### src/rtl/ob_pkg.sv
// rtl/ob_pkg.sv - shared order-book command/response types and host tracker types
package ob_pkg;

  localparam int UID_W    = 8;
  localparam int QTY_W    = 16;
  localparam int PRICE_W  = 16;
  localparam int OB_LAT_W = 16;

  typedef logic [UID_W-1:0]    uid_t;
  typedef logic [QTY_W-1:0]    qty_t;
  typedef logic [PRICE_W-1:0]  price_t;
  typedef logic [OB_LAT_W-1:0] latency_t;

  typedef enum logic [2:0] {
    Op_Nop       = 3'd0,
    Op_Buy       = 3'd1,
    Op_Sell      = 3'd2,
    Op_Cancel    = 3'd3,
    Op_QryBidAsk = 3'd4
  } opcode_t;

  typedef enum logic [1:0] {
    St_Ok       = 2'd0,
    St_Reject   = 2'd1,
    St_NotFound = 2'd2,
    St_Err      = 2'd3
  } status_t;

  typedef struct packed {
    opcode_t opcode;
    uid_t    uid;
    qty_t    qty;
    price_t  price;
  } cmd_t;

  typedef struct packed {
    uid_t    uid;
    status_t status;
  } rsp_t;

  typedef struct packed {
    logic     vld;
    uid_t     uid;
    latency_t ts;
  } tracker_entry_t;

endpackage

### src/rtl/ob_host_tracker.sv
// rtl/ob_host_tracker.sv - in-flight UID tracker with lowest-free allocator and UID CAM
module ob_host_tracker
  import ob_pkg::*;
#(
  parameter int N     = 4,
  parameter int LAT_W = 16,
  localparam int IDX_W = $clog2(N),
  localparam int CNT_W = IDX_W + 1
) (
  input  logic             clk,
  input  logic             rst,
  input  logic             alloc,
  input  uid_t             alloc_uid,
  input  logic [LAT_W-1:0] alloc_ts,
  input  logic             lookup,
  input  uid_t             lookup_uid,
  output logic             hit,
  output logic [LAT_W-1:0] hit_ts,
  output logic [CNT_W-1:0] count
);

  logic [N-1:0]     ent_vld;
  uid_t             ent_uid [N];
  logic [LAT_W-1:0] ent_ts  [N];

  logic             free_any;
  logic [IDX_W-1:0] free_idx;
  logic             match_any;
  logic [IDX_W-1:0] match_idx;
  logic             do_alloc;

  // Descending scans so the lowest matching index wins.
  always_comb begin
    free_any = 1'b0;
    free_idx = '0;
    for (int i = N - 1; i >= 0; i--) begin
      if (!ent_vld[i]) begin
        free_any = 1'b1;
        free_idx = IDX_W'(i);
      end
    end
  end

  always_comb begin
    match_any = 1'b0;
    match_idx = '0;
    for (int i = N - 1; i >= 0; i--) begin
      if (ent_vld[i] && (ent_uid[i] == lookup_uid)) begin
        match_any = 1'b1;
        match_idx = IDX_W'(i);
      end
    end
  end

  assign hit      = lookup & match_any;
  assign hit_ts   = ent_ts[match_idx];
  assign do_alloc = alloc & free_any;

  // Allocation only targets FREE entries and a hit only targets PEND ones,
  // so a same-cycle alloc and free never collide.
  always_ff @(posedge clk) begin
    if (rst) begin
      ent_vld <= '0;
      count   <= '0;
      for (int i = 0; i < N; i++) begin
        ent_uid[i] <= '0;
        ent_ts[i]  <= '0;
      end
    end else begin
      if (do_alloc) begin
        ent_vld[free_idx] <= 1'b1;
        ent_uid[free_idx] <= alloc_uid;
        ent_ts[free_idx]  <= alloc_ts;
      end
      if (hit) begin
        ent_vld[match_idx] <= 1'b0;
      end
      count <= count + CNT_W'(do_alloc) - CNT_W'(hit);
    end
  end

endmodule

### src/rtl/ob_host_if.sv
// rtl/ob_host_if.sv - host-side initiator: UID stamping, command issue, response matching
module ob_host_if
  import ob_pkg::*;
#(
  parameter int OUTSTANDING_N = 4,
  parameter int LAT_W         = 16
) (
  input  logic                         clk,
  input  logic                         rst,
  input  logic                         req_vld,
  input  cmd_t                         req_cmd,
  output logic                         req_rdy,
  output logic                         cmd_vld_r,
  output cmd_t                         cmd_r,
  input  logic                         cmd_full_r,
  input  logic                         rsp_vld,
  input  rsp_t                         rsp,
  output logic                         rsp_accept,
  output logic                         cpl_vld,
  output uid_t                         cpl_uid,
  output status_t                      cpl_status,
  output logic [LAT_W-1:0]             cpl_latency,
  input  logic                         cpl_rdy,
  output logic [$clog2(OUTSTANDING_N):0] inflight,
  output logic                         err_bad_uid_r
);

  localparam int CNT_W = $clog2(OUTSTANDING_N) + 1;

  uid_t             uid_cnt;
  logic [LAT_W-1:0] ts_cnt;
  logic             accept;
  logic             rsp_take;
  logic             trk_hit;
  logic [LAT_W-1:0] trk_ts;
  cmd_t             issue_cmd;

  // Occupancy is the registered count, so a same-cycle free is seen next cycle.
  assign req_rdy    = !cmd_full_r && (inflight != CNT_W'(OUTSTANDING_N));
  assign accept     = req_vld & req_rdy;
  assign rsp_accept = !cpl_vld | cpl_rdy;
  assign rsp_take   = rsp_vld & rsp_accept;

  always_comb begin
    issue_cmd     = req_cmd;
    issue_cmd.uid = uid_cnt;
  end

  ob_host_tracker #(
    .N     (OUTSTANDING_N),
    .LAT_W (LAT_W)
  ) u_tracker (
    .clk        (clk),
    .rst        (rst),
    .alloc      (accept),
    .alloc_uid  (uid_cnt),
    .alloc_ts   (ts_cnt),
    .lookup     (rsp_take),
    .lookup_uid (rsp.uid),
    .hit        (trk_hit),
    .hit_ts     (trk_ts),
    .count      (inflight)
  );

  always_ff @(posedge clk) begin
    if (rst) begin
      uid_cnt       <= '0;
      ts_cnt        <= '0;
      cmd_vld_r     <= 1'b0;
      cmd_r         <= '0;
      cpl_vld       <= 1'b0;
      cpl_uid       <= '0;
      cpl_status    <= St_Ok;
      cpl_latency   <= '0;
      err_bad_uid_r <= 1'b0;
    end else begin
      ts_cnt    <= ts_cnt + 1'b1;
      cmd_vld_r <= accept;
      cmd_r     <= accept ? issue_cmd : '0;
      if (accept) begin
        uid_cnt <= uid_cnt + 1'b1;
      end

      // Payload only moves on a hit; a miss leaves the completion untouched.
      if (trk_hit) begin
        cpl_vld     <= 1'b1;
        cpl_uid     <= rsp.uid;
        cpl_status  <= rsp.status;
        cpl_latency <= ts_cnt - trk_ts;
      end else if (cpl_rdy) begin
        cpl_vld <= 1'b0;
      end

      if (rsp_take && !trk_hit) begin
        err_bad_uid_r <= 1'b1;
      end
    end
  end

endmodule
### config.mk
export PLATFORM = ihp-sg13g2
export DESIGN_NAME = ob_host_if
export DESIGN_NICKNAME = d
export VERILOG_FILES = /design/src/rtl/ob_pkg.sv /design/src/rtl/ob_host_tracker.sv /design/src/rtl/ob_host_if.sv
export SDC_FILE = /design/constraint.sdc
export NUM_CORES = 1
export LEC_CHECK = 0
export BUFFER_PORTS_ARGS = -buffer_cell sg13g2_buf_2
export CAP_MARGIN = 20
export CORE_MARGIN = 24
export CORE_UTILIZATION = 53
export DETAILED_ROUTE_END_ITERATION = 16
export GPL_ROUTABILITY_DRIVEN = 0
export GPL_TIMING_DRIVEN = 1
export PLACE_DENSITY = 0.74
export REMOVE_ABC_BUFFERS = 1
export SLEW_MARGIN = 10
export SYNTH_ARGS = -nofsm -noshare
export SYNTH_HDL_FRONTEND = slang
export SYNTH_SLANG_ARGS = --single-unit
### constraint.sdc
create_clock -name clk -period 5.1 [get_ports clk]
set_input_delay 1.02 -clock clk [delete_from_list [all_inputs] [get_ports clk]]
set_output_delay 1.02 -clock clk [all_outputs]
set_load 0.01 [all_outputs]
After elaboration in Yosys (flattened, before gate mapping)

Memories as Yosys holds them, arrays and structs flattened.
Index checks and enable logic that the tools add are counted.

Reduce and logical (&&, ||, !) cells: 15
Bitwise gates (word level): 9
$lt $le $gt $ge: 4
Eq/ne operators: 5
Muxes and demuxes: 36
Add/sub/neg operators: 5

Operators with widths:

| cell                  | count |
|---|---|
| $eq 8x8->1            | 4 |
| $mux 2                | 10 |
| $mux 1                | 19 |
| $add 16x1->16 const B | 1 |
| $mux 16               | 1 |
| $reduce_or 16->1      | 1 |
| $sub 16x16->16        | 1 |
| $mux 4                | 3 |
| $add 8x1->8 const B   | 1 |
| $logic_and 1x1->1     | 8 |
| $mux 8                | 1 |
| $reduce_or 8->1       | 1 |
| $lt 2x3->1 const B    | 2 |
| $and 1x1->1           | 4 |
| $and 4x4->4           | 1 |
| $demux 1 s2           | 2 |
| $ge 2x1->1 const B    | 2 |
| $not 4->4             | 1 |
| $or 4x4->4            | 1 |
| $add 3x1->3           | 1 |
| $logic_not 1->1       | 3 |
| $ne 3x3->1 const B    | 1 |
| $sub 3x1->3           | 1 |
| $reduce_bool 2->1     | 1 |
| 3 further kinds       | 3 |

Logic and storage cells: 90
Memories kept: 2
Output and inout port bits: 77
Register bits after elaboration: 103
RAM bits: 96

Memories:

| name              | depth | width | read ports | clocked after memory_dff | wr ports | RTL line              | RTL |
|---|---|---|---|---|---|---|---|
| u_tracker.ent_ts  | 4     | 16    | 1          | 0                        | 4        | ob_host_tracker.sv:24 | `logic [LAT_W-1:0] ent_ts [N];` |
| u_tracker.ent_uid | 4     | 8     | 4          | 0                        | 4        | ob_host_tracker.sv:23 | `uid_t ent_uid [N];` |

Logic depth before layout (Yosys ltp)

Gate-level depths: netlist (run 1).

Depth in word-level cells: 13
Depth in mapped cells: 18

Modules after synthesis

A second synthesis (run 1) with hierarchy kept.

Cells, all modules: 1003
Area total of the unflattened synthesis: 17696.1 um2

By module, submodules not included:

| module          | area an instance (um2) | times used | cells each |
|---|---|---|---|
| ob_host_tracker | 9611.2                 | 1          | 553 |
| ob_host_if      | 8084.9                 | 1          | 450 |

Least setup slack after synthesis (run 1)

OpenSTA, ideal clock, no wires.

Path type: input -> register
From: input rsp[5] (netlist bit)
To: register cpl_latency[15]
Cell stages on the path: 17
Path buffers: 2
Data arrival time: 3074 ps
Slack: 1900 ps
Cell sequence: buf_4 > xor2_1 > nor4_1 > and4_1 > buf_1 > nor4_2 > a221oi_1 > and2_1 > xor2_1 > and3_1 > a21oi_2 > o21ai_1 > a22oi_1 > o21ai_1 > nand3_1 > mux2_1 > o21ai_1

Word-level cells in the longest chain between the ends: 8
Elaborated cells between the ends (all ways): 19
Those cells by class: add/sub: 1; eq/ne: 4; mux: 8; bitwise: 1; reduce/logical: 4; memory: 1

RTL lines:

| what                 | RTL line              | RTL |
|---|---|---|
| from (decl)          | ob_host_if.sv:17      | `input rsp_t rsp,` |
| $eq 8x8->1           | ob_host_tracker.sv:48 | `if (ent_vld[i] && (ent_uid[i] == lookup_uid)) begin` |
| $logic_and 1x1->1    | ob_host_tracker.sv:48 |  |
| $mux 2 (4 in series) | ob_host_tracker.sv:48 |  |
| $mem_v2 4x16         | n/a                   |  |
| $sub 16x16->16       | ob_host_if.sv:89      | `cpl_latency <= ts_cnt - trk_ts;` |
| to (signal assigned) | ob_host_if.sv:89      |  |
| to (decl)            | ob_host_if.sv:22      | `output logic [LAT_W-1:0] cpl_latency,` |

Several ways; a longest one is shown, not always the timed one.
A chain may end at the register's enable or synchronous reset.

Worst setup path in the final report (run 1)

From: input rsp[9] (netlist bit)
To: register cpl_latency[15]

The elaborated chain is that of the path after synthesis.

==> results of run 1 <==
## report_power, final
group	internal (W)	switching, W	total [W]
clock network	0.000936	0.000474	0.00141
logic	0.0000400	0.0000782	0.000118
registers	0.00213	0.00000672	0.00214
## logic make-up after synthesis
kind of cell / Yosys count
XOR/XNOR: 88
buffers and inverters: 143
AND/OR/NAND/NOR: 440
flip-flops: 199
multiplexers: 4
AO/OA/AOI/OAI: 201
other: 1
## final cells by class
cell class                      count  area [um2]
Sequential cell                   199        9750
Clock buffer                       49        1500
Inverter                           50         272
Clock inverter                      7        38.1
Tie cell                          199        1440
Fill cell                        1611       10900
Multi-Input combinational cell    733        6990
Timing Repair Buffer              204        1710
## stage by stage
step / setup WS [ns] / power (W) / utilization (%) / instance area [um2]
floorplan: 1.74 / 0.00222 / - / 18500
global placement: 1.00 / 0.00227 / 61.9 / 20200
detailed placement: 0.972 / 0.00227 / 61.9 / 20200
CTS: 1.36 / 0.00368 / 66.7 / 21700
global route: 1.07 / 0.00376 / 66.7 / 21700
finish: 1.34 / 0.00367 / 66.7 / 21700
## worst register-to-register path, delay by kind of cell, from the launching register on
family | cells | stage delay [ns]
AND/OR/NAND/NOR | 6 | 1.26
AO/OA/AOI/OAI | 6 | 0.94
XOR/XNOR | 2 | 0.27
buffers and inverters | 1 | 0.23
flip-flops | 1 | 0.21
multiplexers | 1 | 0.15
## layout by cell type (no fill, tap or decap), types with 16 or more instances in the layout
cell / instances
inv_1: 57
buf_16: 16
xor2_1: 23
o21ai_1: 46
a22oi_1: 40
buf_8: 33
buf_1: 77
and2_1: 58
nand3_1: 20
xnor2_1: 65
buf_2: 127
a21oi_1: 93
nor2_1: 59
nand2_1: 230
dfrbpq_1: 199
tiehi: 199
## state kept, by name (all words and copies together) (netlist names), 2 cells and up
name,cells
u_tracker.ent_uid,32
cpl_uid,8
uid_cnt,8
u_tracker.ent_vld,4
u_tracker.ent_ts,64
cmd_r,43
u_tracker.count,3
cpl_status,2
ts_cnt,16
cpl_latency,16
## per-layer routing
metal / GRT usage, % / routed length, um / vias to the layer above
Metal1: - / - / 4213
Metal2: 21.5 / 18000 / 3466
Metal3: 13.8 / 15700 / 174
Metal4: 0 / 925 / 2
Metal5: 0 / 8 / -
## worst max-delay path by stage
stage / startpoint / endpoint / cells past startpoint
after floorplan: rsp[2] / cpl_latency[15] / 15
after global placement: rsp[2] / cpl_latency[15] / 17
after detailed placement: rsp[2] / cpl_latency[15] / 17
after CTS: rsp[2] / cpl_latency[15] / 17
after global routing: rsp[9] / cpl_latency[14] / 17
final: rsp[9] / cpl_latency[15] / 17
==> run_results.csv, run 1 <==
group,metric,value,unit
run_status,status,"finished, violations left",
run_status,violations,"max-fanout violations",
worst_hold_path,hp-class,"flop to flop",
logic_synthesis,synth-simple-area-share,20.4,%
sta,clock.fmax,266,MHz
logic_synthesis,yosysSeqAreaShare,54.7,%
critical_path,critPathTopFamily,"simple AND/OR/NAND/NOR gates",
logic_synthesis,synth_xor_area_share,7.16,%
drt,ant_nets,0,
floorplanning,initial_core_util,54.7,%
pwr,p_leak,791,nW
cells_and_area,syn_to_final_growth,21.8,%
critical_path,cp_data_arrival_time,4.01,ns
logic_synthesis,synthCells,1076,
logic_synthesis,syn_area_per_cell,16.6,um2
critical_path,crit_fanout,8,
cells_and_area,fin_cells,1441,
logic_synthesis,synth_cell_types,33,
sta,drv_fanout,1,
drt,wl_per_cell,24.0,um
floorplanning,pin_count,136,
sta,finalClockSkew,0.0150,ns
sta,slew_headroom,80.1,%
global_routing,gr-total-overflow,0,
floorplanning,core_area,32600,um2
clocking,cts_root_buffer,"buf_8",
sta,final_max_slew_viol_count,0,
cells_and_area,finalNetCount,1495,
critical_path,cpMaxStageDelayCell,"nand4_1",
sta,fin_tns_setup,0,ns
logic_synthesis,synth.most_common_cell,"nand2_1",
logic_synthesis,synth_top_area_share,54.7,%
clocking,postCtsSetupRepairBufs,0,
clocking,insertion_delay,0.38,ns
logic_synthesis,yosys-top-cells-area,"dfrbpq_1 (55%), nand2_1 (9.4%), xnor2_1 (5.3%), a21oi_1 (4.7%), buf_1 (3.1%)",
drt,first_iter_violations,409,
global_routing,grt_max_degree,17,
clocking,cts_buffer_depth,3,
critical_path,rrSetupSlack,1.90,ns
floorplanning,rows,47,
critical_path,rr_worst_depth,16,
floorplanning,die_h,231,um
clocking,cts_tree,"built",
placed_design,numPortBuffers,127,
global_routing,grt_pass1_vias,7998,
clocking,ctsHoldBuffers,0,
drt,drc,0,
critical_path,critPathMaxStageDelay,0.35,ns
worst_hold_path,hold_end,"u_tracker.ent_ts[3][14]",
drt,vias,7855,
worst_hold_path,holdCritStartpoint,"u_tracker.ent_ts[3][14]",
logic_synthesis,ys_ff_latch,199,
flow_run,cap_violations,0,
sta,whs,0.283,ns
logic_synthesis,synth_area_leader_cell,"dfrbpq_1",
sta,min_period_over_period,73.7,%
critical_path,cp_common_cell,"o21ai_1",
floorplanning,taps,0,
sta,fin_crit,3.76,ns
clocking,ctsResizeCount,0,
critical_path,crit_chain,"buf_2, xnor2_1, nand4_1, nor3_2, buf_1, nor4_2, a221oi_1, and2_1, xor2_1, and3_1, a21oi_2, o21ai_1, a22oi_1, o21ai_1, nand3_1, mux2_1, o21ai_1",
pwr,power.density,169,nW/um2
sta,rsz0062_at_grt,"no",
clocking,clk_pin_slew,0.03,ns
logic_synthesis,yosys-top-cells-count,"nand2_1 (230), dfrbpq_1 (199), a21oi_1 (93), buf_1 (77), xnor2_1 (65)",
worst_hold_path,hold_path_depth,2,
clocking,cts_sinks,199,
critical_path,r2r_start,"u_tracker.ent_uid[2][7]",
placed_design,placed_cells,1385,
sta,tightest_slew,0.500,ns
logic_synthesis,synth_compound_area_share,11.2,%
logic_synthesis,muxShareOfSynthArea,0.407,%
logic_synthesis,ys.warnings.count,1,
pwr,ir_worst_vdd,5.49,mV
global_routing,grt_pass1_wl,54400,um
critical_path,cp.required,5.35,ns
sta,hold_viol,0,
floorplanning,dieArea,53600,um2
drt,routed_wirelength,34600,um
logic_synthesis,synth_comb_area_leader,"simple AND/OR/NAND/NOR gates",
logic_synthesis,synth_area,17800,um2
clocking,h-tree-depth,5,
cells_and_area,layout-drive-gt1-share,13.0,%
critical_path,crit_buf_inv,2,
floorplanning,die_w,231,um
drt,dr.pass1.iters,4,
placed_design,hpwl,27200,um
critical_path,r2r-end,"cpl_latency[15]",
drt,drt-vias-per-instance,5.45,
global_routing,grt_usage,8.63,%
logic_synthesis,synth_flop_cell,"dfrbpq_1",
critical_path,cp-end-kind,"flop",
global_routing,antenna_found_initial,0,
sta,setup_viol,0,
critical_path,cp-start-kind,"input port",
cells_and_area,antenna_cells,0,
critical_path,crit_type,"input port to flop",
clocking,numCtsBuffers,49,
Power figures use the tool's default switching activity.
==> run 2, diff against run 1 <==
Settings changed: CORE_UTILIZATION 53 to 52, PLACE_DENSITY 0.74 to 0.76.
Clock period 5.1 ns to 3.1 ns, I/O delays scaled along.
==> run 2 against run 1 <==
The flow still finishes with violations (max-fanout violations). Sequential share of layout area is 1.4 points lower. Combinational power up 77%. Cell area grew 3.2%. Cell count grew 5.5%. Clock power grew 65%. Total power is 65% higher. Critical endpoint unchanged.
==> run_results.csv, run 2 (same netlist as run 1, synthesis figures left out) <==
group,metric,value,unit
critical_path,crit_buf_inv,3,
pwr,p_int,0.00512,W
global_routing,grt_pass1_vias,8393,
critical_path,crit_fanout,7,
floorplanning,taps,0,
sta,slew_headroom,84.8,%
global_routing,grt_max_degree,17,
floorplanning,rows,48,
pwr,power_frac_seq,58.1,%
clocking,ctsHoldBuffers,0,
drt,vias,8298,
cells_and_area,final_common_cell,"nand2_1",
sta,hold_viol,0,
critical_path,cp-end-kind,"flop",
critical_path,crit_type,"input port to flop",
pwr,p_clk_share,38.4,%
cells_and_area,layout-drive-gt1-share,13.5,%
floorplanning,dieArea,54400,um2
global_routing,antenna_found_initial,0,
pwr,ir_worst_vdd,26.9,mV
cells_and_area,largest_register_ffs,64,
floorplanning,pin_count,136,
sta,setup_viol,0,
clocking,cts_tree,"built",
clocking,cts_buffer_depth,3,
clocking,ctsResizeCount,0,
placed_design,dp_slack,-0.0905,ns
clocking,clk_pin_slew,0.03,ns
run_status,violations,"max-fanout violations",
drt,wl_per_cell,24.3,um
worst_hold_path,hp-class,"flop to flop",
cells_and_area,syn_to_final_growth,25.6,%
pwr,p_leak,823,nW
sta,tightest_slew,0.380,ns
critical_path,cpMaxStageDelayCell,"a22oi_1",
sta,fin_crit,2.86,ns
drt,drt-vias-per-instance,5.46,
global_routing,grt_pass1_wl,57300,um
pwr,combPwrFrac,3.5,%
clocking,cts_root_buffer,"buf_8",
pwr,power.density,270,nW/um2
run_status,status,"finished, violations left",
global_routing,grt_usage,9.00,%
sta,rsz0062_at_grt,"no",
clocking,numCtsBuffers,49,
cells_and_area,utilization,66.8,%
cells_and_area,largest-register,"u_tracker.ent_ts",
critical_path,critPathMaxStageDelay,0.21,ns
sta,drv_fanout,1,
critical_path,cp_common_cell,"o21ai_1",
drt,routed_wirelength,36900,um
critical_path,cp.required,3.37,ns
placed_design,numPortBuffers,127,
drt,dr.pass1.iters,5,
floorplanning,die_w,233,um
floorplanning,core_area,33500,um2
clocking,cts_sinks,199,
clocking,insertion_delay,0.39,ns
clocking,h-tree-depth,5,
cells_and_area,finalNetCount,1574,
pwr,swShare,15.3,%
critical_path,critPathTopFamily,"compound AO/OA/AOI/OAI gates",
cells_and_area,reg.largest.list,"u_tracker.ent_ts x64, cmd_r x43, u_tracker.ent_uid x32",
drt,first_iter_violations,371,
sta,clock.fmax,350,MHz
sta,finalClockSkew,0.0329,ns
sta,min_period_over_period,92.3,%
clocking,postCtsSetupRepairBufs,0,
floorplanning,initial_core_util,53.2,%
floorplanning,die_h,233,um
critical_path,cp_data_arrival_time,3.13,ns
global_routing,gr-total-overflow,0,
critical_path,crit_chain,"buf_2, xnor2_1, nand4_1, buf_4, nor3_2, buf_1, nor3_1, a221oi_1, o21ai_1, a21oi_1, or3_1, a21oi_2, o21ai_1, a22oi_1, o21ai_1, nand3_1, mux2_1, o21ai_1",
pwr,finalPower,0.00605,W
placed_design,hpwl,28700,um
pwr,p_switching,0.000928,W
drt,ant_nets,0,
drt,drc,0,
flow_run,cap_violations,0,
cells_and_area,antenna_cells,0,
critical_path,cp-start-kind,"input port",
sta,setup_slack,0.239,ns
cells_and_area,final_cell_mix,"nand2_1 (230), dfrbpq_1 (199), tiehi (199), buf_2 (138), buf_1 (138)",
sta,final_max_slew_viol_count,0,
## run 2: routing by layer
metal / track usage [%] / wire length, um / vias up
Metal4: 0.272 / 1230 / 0
Metal3: 14.4 / 16600 / 172
Metal5: 0 / 0 / -
Metal1: - / - / 4375
Metal2: 22.1 / 19000 / 3751
## run 2: final timing paths
kind,from,slack [ns],to,cells past startpoint
worst max register to register,u_tracker.ent_uid[2][0],0.39,cpl_latency[15],17
worst max-delay path,rsp[6],0.24,cpl_latency[15],18
worst min register to register,err_bad_uid_r,0.29,err_bad_uid_r,2
worst min-delay path,err_bad_uid_r,0.29,err_bad_uid_r,2
## run 2: worst reg2reg max path, delay by kind of cell, from the launching register on
family / cells / stage delay [ns]
buffers and inverters: 2 / 0.32
xor gates and xnor gates: 1 / 0.11
and+or+nand+nor: 5 / 0.67
muxes: 1 / 0.15
DFF: 1 / 0.21
AOI/OAI and AO/OA: 8 / 1.13
## run 2: power by group through the flow
stage	registers [W]	logic [W]	clock network [W]
floorplan	0.00355	0.0000950	0
global placement	0.00355	0.000199	0
detailed placement	0.00355	0.000202	0
CTS	0.00352	0.000204	0.00234
global route	0.00351	0.000233	0.00248
finish	0.00352	0.000209	0.00232
## run 2: stage by stage
stage	area [um2]	hold slack, ns	std cells	TNS [ns]
detailed placement	20900	0.278	1464	-0.209
global route	22400	0.300	1520	0
finish	22400	0.288	1520	0
global placement	20900	0.273	1464	-0.0218
floorplan	18500	0.260	1181	0
CTS	22400	0.287	1520	0
## run 2: final cells by class
class,instances,area [um2]
Clock buffer,49,1500
Timing Repair Buffer,283,2400
Sequential cell,199,9750
Tie cell,199,1440
Fill cell,1633,11100
Inverter,50,272
Clock inverter,7,38.1
Multi-Input combinational cell,733,6990
==> run 3, diff against run 2 <==
Settings changed: SYNTH_HIERARCHICAL set to 1.
==> run 3 against run 2 <==
The run still ends with max-fanout violations unresolved. Sequential share of layout area is 0.77 points lower. Non-clock buffer count is 25 higher. Worst hold slack better by 0.0043 ns. Synthesized cell count is 6.8% lower. Clock power hardly changed. Critical path type unchanged. Global-route usage is 0.51 points lower. Via count is 4.7% lower. Cell count is 0.99% lower. Synthesized area is 0.74% lower. Count of clock-buffer cells in the layout stayed put.
==> run_results.csv, run 3 <==
group,metric,value,unit
placed_design,numPortBuffers,127,
drt,ant_nets,0,
flow_run,cap_violations,0,
drt,routed_wirelength,35300,um
sta,whs,0.292,ns
cells_and_area,syn_to_final_growth,28.9,%
sta,rsz0062_at_grt,"yes",
pwr,power.density,265,nW/um2
logic_synthesis,ys_ff_latch,199,
global_routing,gr-total-overflow,0,
floorplanning,rows,48,
pwr,ir_worst_vdd,4.53,mV
logic_synthesis,synth_area,17700,um2
pwr,p_int,0.00512,W
logic_synthesis,synth_cell_types,38,
floorplanning,die_w,232,um
cells_and_area,num-fill-cells,1565,
pwr,combPwrFrac,3.4,%
logic_synthesis,yosys-top-cells-count,"dfrbpq_1 (199), nand2_1 (146), o21ai_1 (79), nor2_1 (73), inv_1 (63)",
critical_path,cpMaxStageDelayCell,"nand4_1",
drt,vias,7905,
pwr,swShare,15.2,%
clocking,ctsHoldBuffers,0,
cells_and_area,antenna_cells,0,
global_routing,grt_pass1_vias,7908,
sta,tightest_slew,0.573,ns
floorplanning,taps,0,
clocking,cts_buffer_depth,3,
global_routing,grt_usage,8.49,%
drt,dr.pass1.iters,5,
critical_path,critPathTopFamily,"simple AND/OR/NAND/NOR gates",
logic_synthesis,synth_flop_cell,"dfrbpq_1",
clocking,cts_sinks,199,
critical_path,cp-start-kind,"input port",
critical_path,crit_type,"input port to flop",
clocking,cts_tree,"built",
drt,drc,0,
logic_synthesis,yosys-top-cells-area,"dfrbpq_1 (55%), nand2_1 (6.0%), xnor2_1 (4.8%), mux2_1 (4.7%), o21ai_1 (4.0%)",
clocking,numCtsBuffers,49,
clocking,clk_pin_slew,0.03,ns
cells_and_area,finalNetCount,1559,
cells_and_area,largest_register_ffs,64,
sta,clock.fmax,329,MHz
run_status,violations,"max-fanout violations",
sta,drv_fanout,1,
floorplanning,dieArea,54000,um2
run_status,status,"finished, violations left",
clocking,cts_root_buffer,"buf_8",
floorplanning,pin_count,136,
clocking,h-tree-depth,5,
logic_synthesis,synthCells,1003,
placed_design,hpwl,27000,um
sta,fin_crit,3.04,ns
pwr,power_frac_seq,58.2,%
pwr,p_leak,811,nW
cells_and_area,reg.largest.list,"u_tracker/ent_ts x64, cmd_r x43, u_tracker/ent_uid x32",
logic_synthesis,synth_area_leader_cell,"dfrbpq_1",
drt,wl_per_cell,23.5,um
critical_path,crit_fanout,5,
sta,slew_headroom,77.2,%
sta,setup_viol,0,
cells_and_area,design_area,22800,um2
logic_synthesis,ys.warnings.count,4,
cells_and_area,final_cell_mix,"dfrbpq_1 (199), tiehi (199), buf_1 (158), nand2_1 (145), buf_2 (137)",
logic_synthesis,synth_top_area_share,55.1,%
sta,final_max_slew_viol_count,0,
sta,hold_viol,0,
logic_synthesis,synth.most_common_cell,"dfrbpq_1",
cells_and_area,layout-drive-gt1-share,16.1,%
floorplanning,die_h,232,um
pwr,p_clk_share,38.5,%
worst_hold_path,hp-class,"flop to flop",
floorplanning,initial_core_util,52.9,%
critical_path,crit_buf_inv,5,
drt,drt-vias-per-instance,5.25,
drt,first_iter_violations,361,
clocking,insertion_delay,0.38,ns
critical_path,cp.required,3.34,ns
logic_synthesis,syn_area_per_cell,17.6,um2
critical_path,cp_data_arrival_time,3.28,ns
global_routing,antenna_found_initial,0,
global_routing,grt_pass1_wl,53800,um
critical_path,crit_chain,"buf_16, xnor2_1, nand4_1, nor4_2, buf_2, nor3_2, or2_2, buf_8, a22oi_1, o21ai_1, nor2b_2, nor4_2, buf_1, nand3_1, a21oi_2, nor4_2, o21ai_1, buf_2, a22oi_1, nor4_2, xnor2_1, a21oi_1",
placed_design,placed_area,20700,um2
floorplanning,core_area,33400,um2
logic_synthesis,yosysSeqAreaShare,55.1,%
pwr,p_switching,0.000921,W
critical_path,cp-end-kind,"flop",
critical_path,critPathMaxStageDelay,0.21,ns
global_routing,grt_max_degree,17,
sta,min_period_over_period,98.0,%
cells_and_area,largest-register,"u_tracker/ent_ts",
sta,finalClockSkew,0.0188,ns
critical_path,cp_common_cell,"nor4_2",
==> run 3: changes by cell type after synthesis, moves of 7 or more <==
cell / previous run / this run
nand2b_1: 7 / 15
a21oi_1: 93 / 42
inv_1: 50 / 63
a21o_1: 8 / 1
nand4_1: 14 / 7
buf_2: 7 / 15
o21ai_1: 46 / 79
mux2_1: 4 / 46
nand2_2: 0 / 9
buf_1: 77 / 33
nor2b_1: 8 / 26
nand2_1: 230 / 146
nor2_1: 59 / 73
==> run 3: final timing paths <==
kind,startpoint,endpoint,slack [ns],cells after the start
worst min register to register,err_bad_uid_r,err_bad_uid_r,0.29,2
worst max register to register,u_tracker/ent_uid[3][7],cpl_latency[15],0.16,21
worst min-delay path,err_bad_uid_r,err_bad_uid_r,0.29,2
worst max-delay path,rsp[9],cpl_latency[15],0.06,22
==> run 3: per-layer routing <==
| metal | track usage (%) | up-vias | wire [um] |
|---|---|---|---|
| Metal5 | 0 | - | 0 |
| Metal3 | 13.7 | 155 | 15900 |
| Metal2 | 21.0 | 3478 | 18700 |
| Metal1 | - | 4272 | - |
| Metal4 | 0 | 0 | 778 |
==> run 3: through the flow <==
step | total power [W] | std cells | setup slack (ns) | util, % | TNS, ns
finish | 0.00604 | 1505 | 0.0607 | 68.2 | 0
global route | 0.00620 | 1505 | -0.148 | 68.2 | -0.473
CTS | 0.00605 | 1478 | 0.0319 | 66.7 | 0
detailed placement | 0.00374 | 1421 | -0.423 | 62.0 | -3.07
global placement | 0.00373 | 1421 | -0.316 | 62.0 | -2.10
floorplan | 0.00364 | 1141 | -0.377 | - | -1.83
==> run 3: worst register-to-register path: cells and delay by family (launching register included) <==
| kind | cells | stage delay [ns] |
|---|---|---|
| compound gates | 6 | 0.64 |
| xor+xnor | 2 | 0.22 |
| flops | 1 | 0.20 |
| buf+inv | 4 | 0.48 |
| simple gates | 9 | 1.29 |
==> run 3: repair_timing <==
item                                    4_1_cts  5_1_grt
endpoints found under the setup margin        2        8
gates resized for setup                       0       43
setup buffers                                 1       27
pin swaps                                     1       35
==> run 3: kinds of logic after synthesis <==
kind of cell,after synthesis,share of synthesized area (%)
flops,199,55.1
simple gates,381,18.2
other cells,2,0.0820
compound gates,173,9.59
xor+xnor,80,6.56
buf+inv,122,5.72
mux,46,4.72
==> run 3: final cells by class <==
cell class | count | area [um2] | area share, %
Clock inverter | 7 | 38.1 | 0.167
Clock buffer | 49 | 1500 | 6.60
Tie cell | 199 | 1440 | 6.33
Sequential cell | 199 | 9750 | 42.7
Timing Repair Buffer | 308 | 2690 | 11.8
Multi-Input combinational cell | 680 | 7040 | 30.9
Inverter | 63 | 343 | 1.50
==> run 3: power by group through the flow <==
stage / Clock, W / Sequential, W / Combinational (W)
after floorplan: 0 / 0.00355 / 0.0000931
after global routing: 0.00246 / 0.00352 / 0.000226
after global placement: 0 / 0.00355 / 0.000185
final: 0.00233 / 0.00352 / 0.000203
after detailed placement: 0 / 0.00355 / 0.000189
after CTS: 0.00234 / 0.00352 / 0.000190
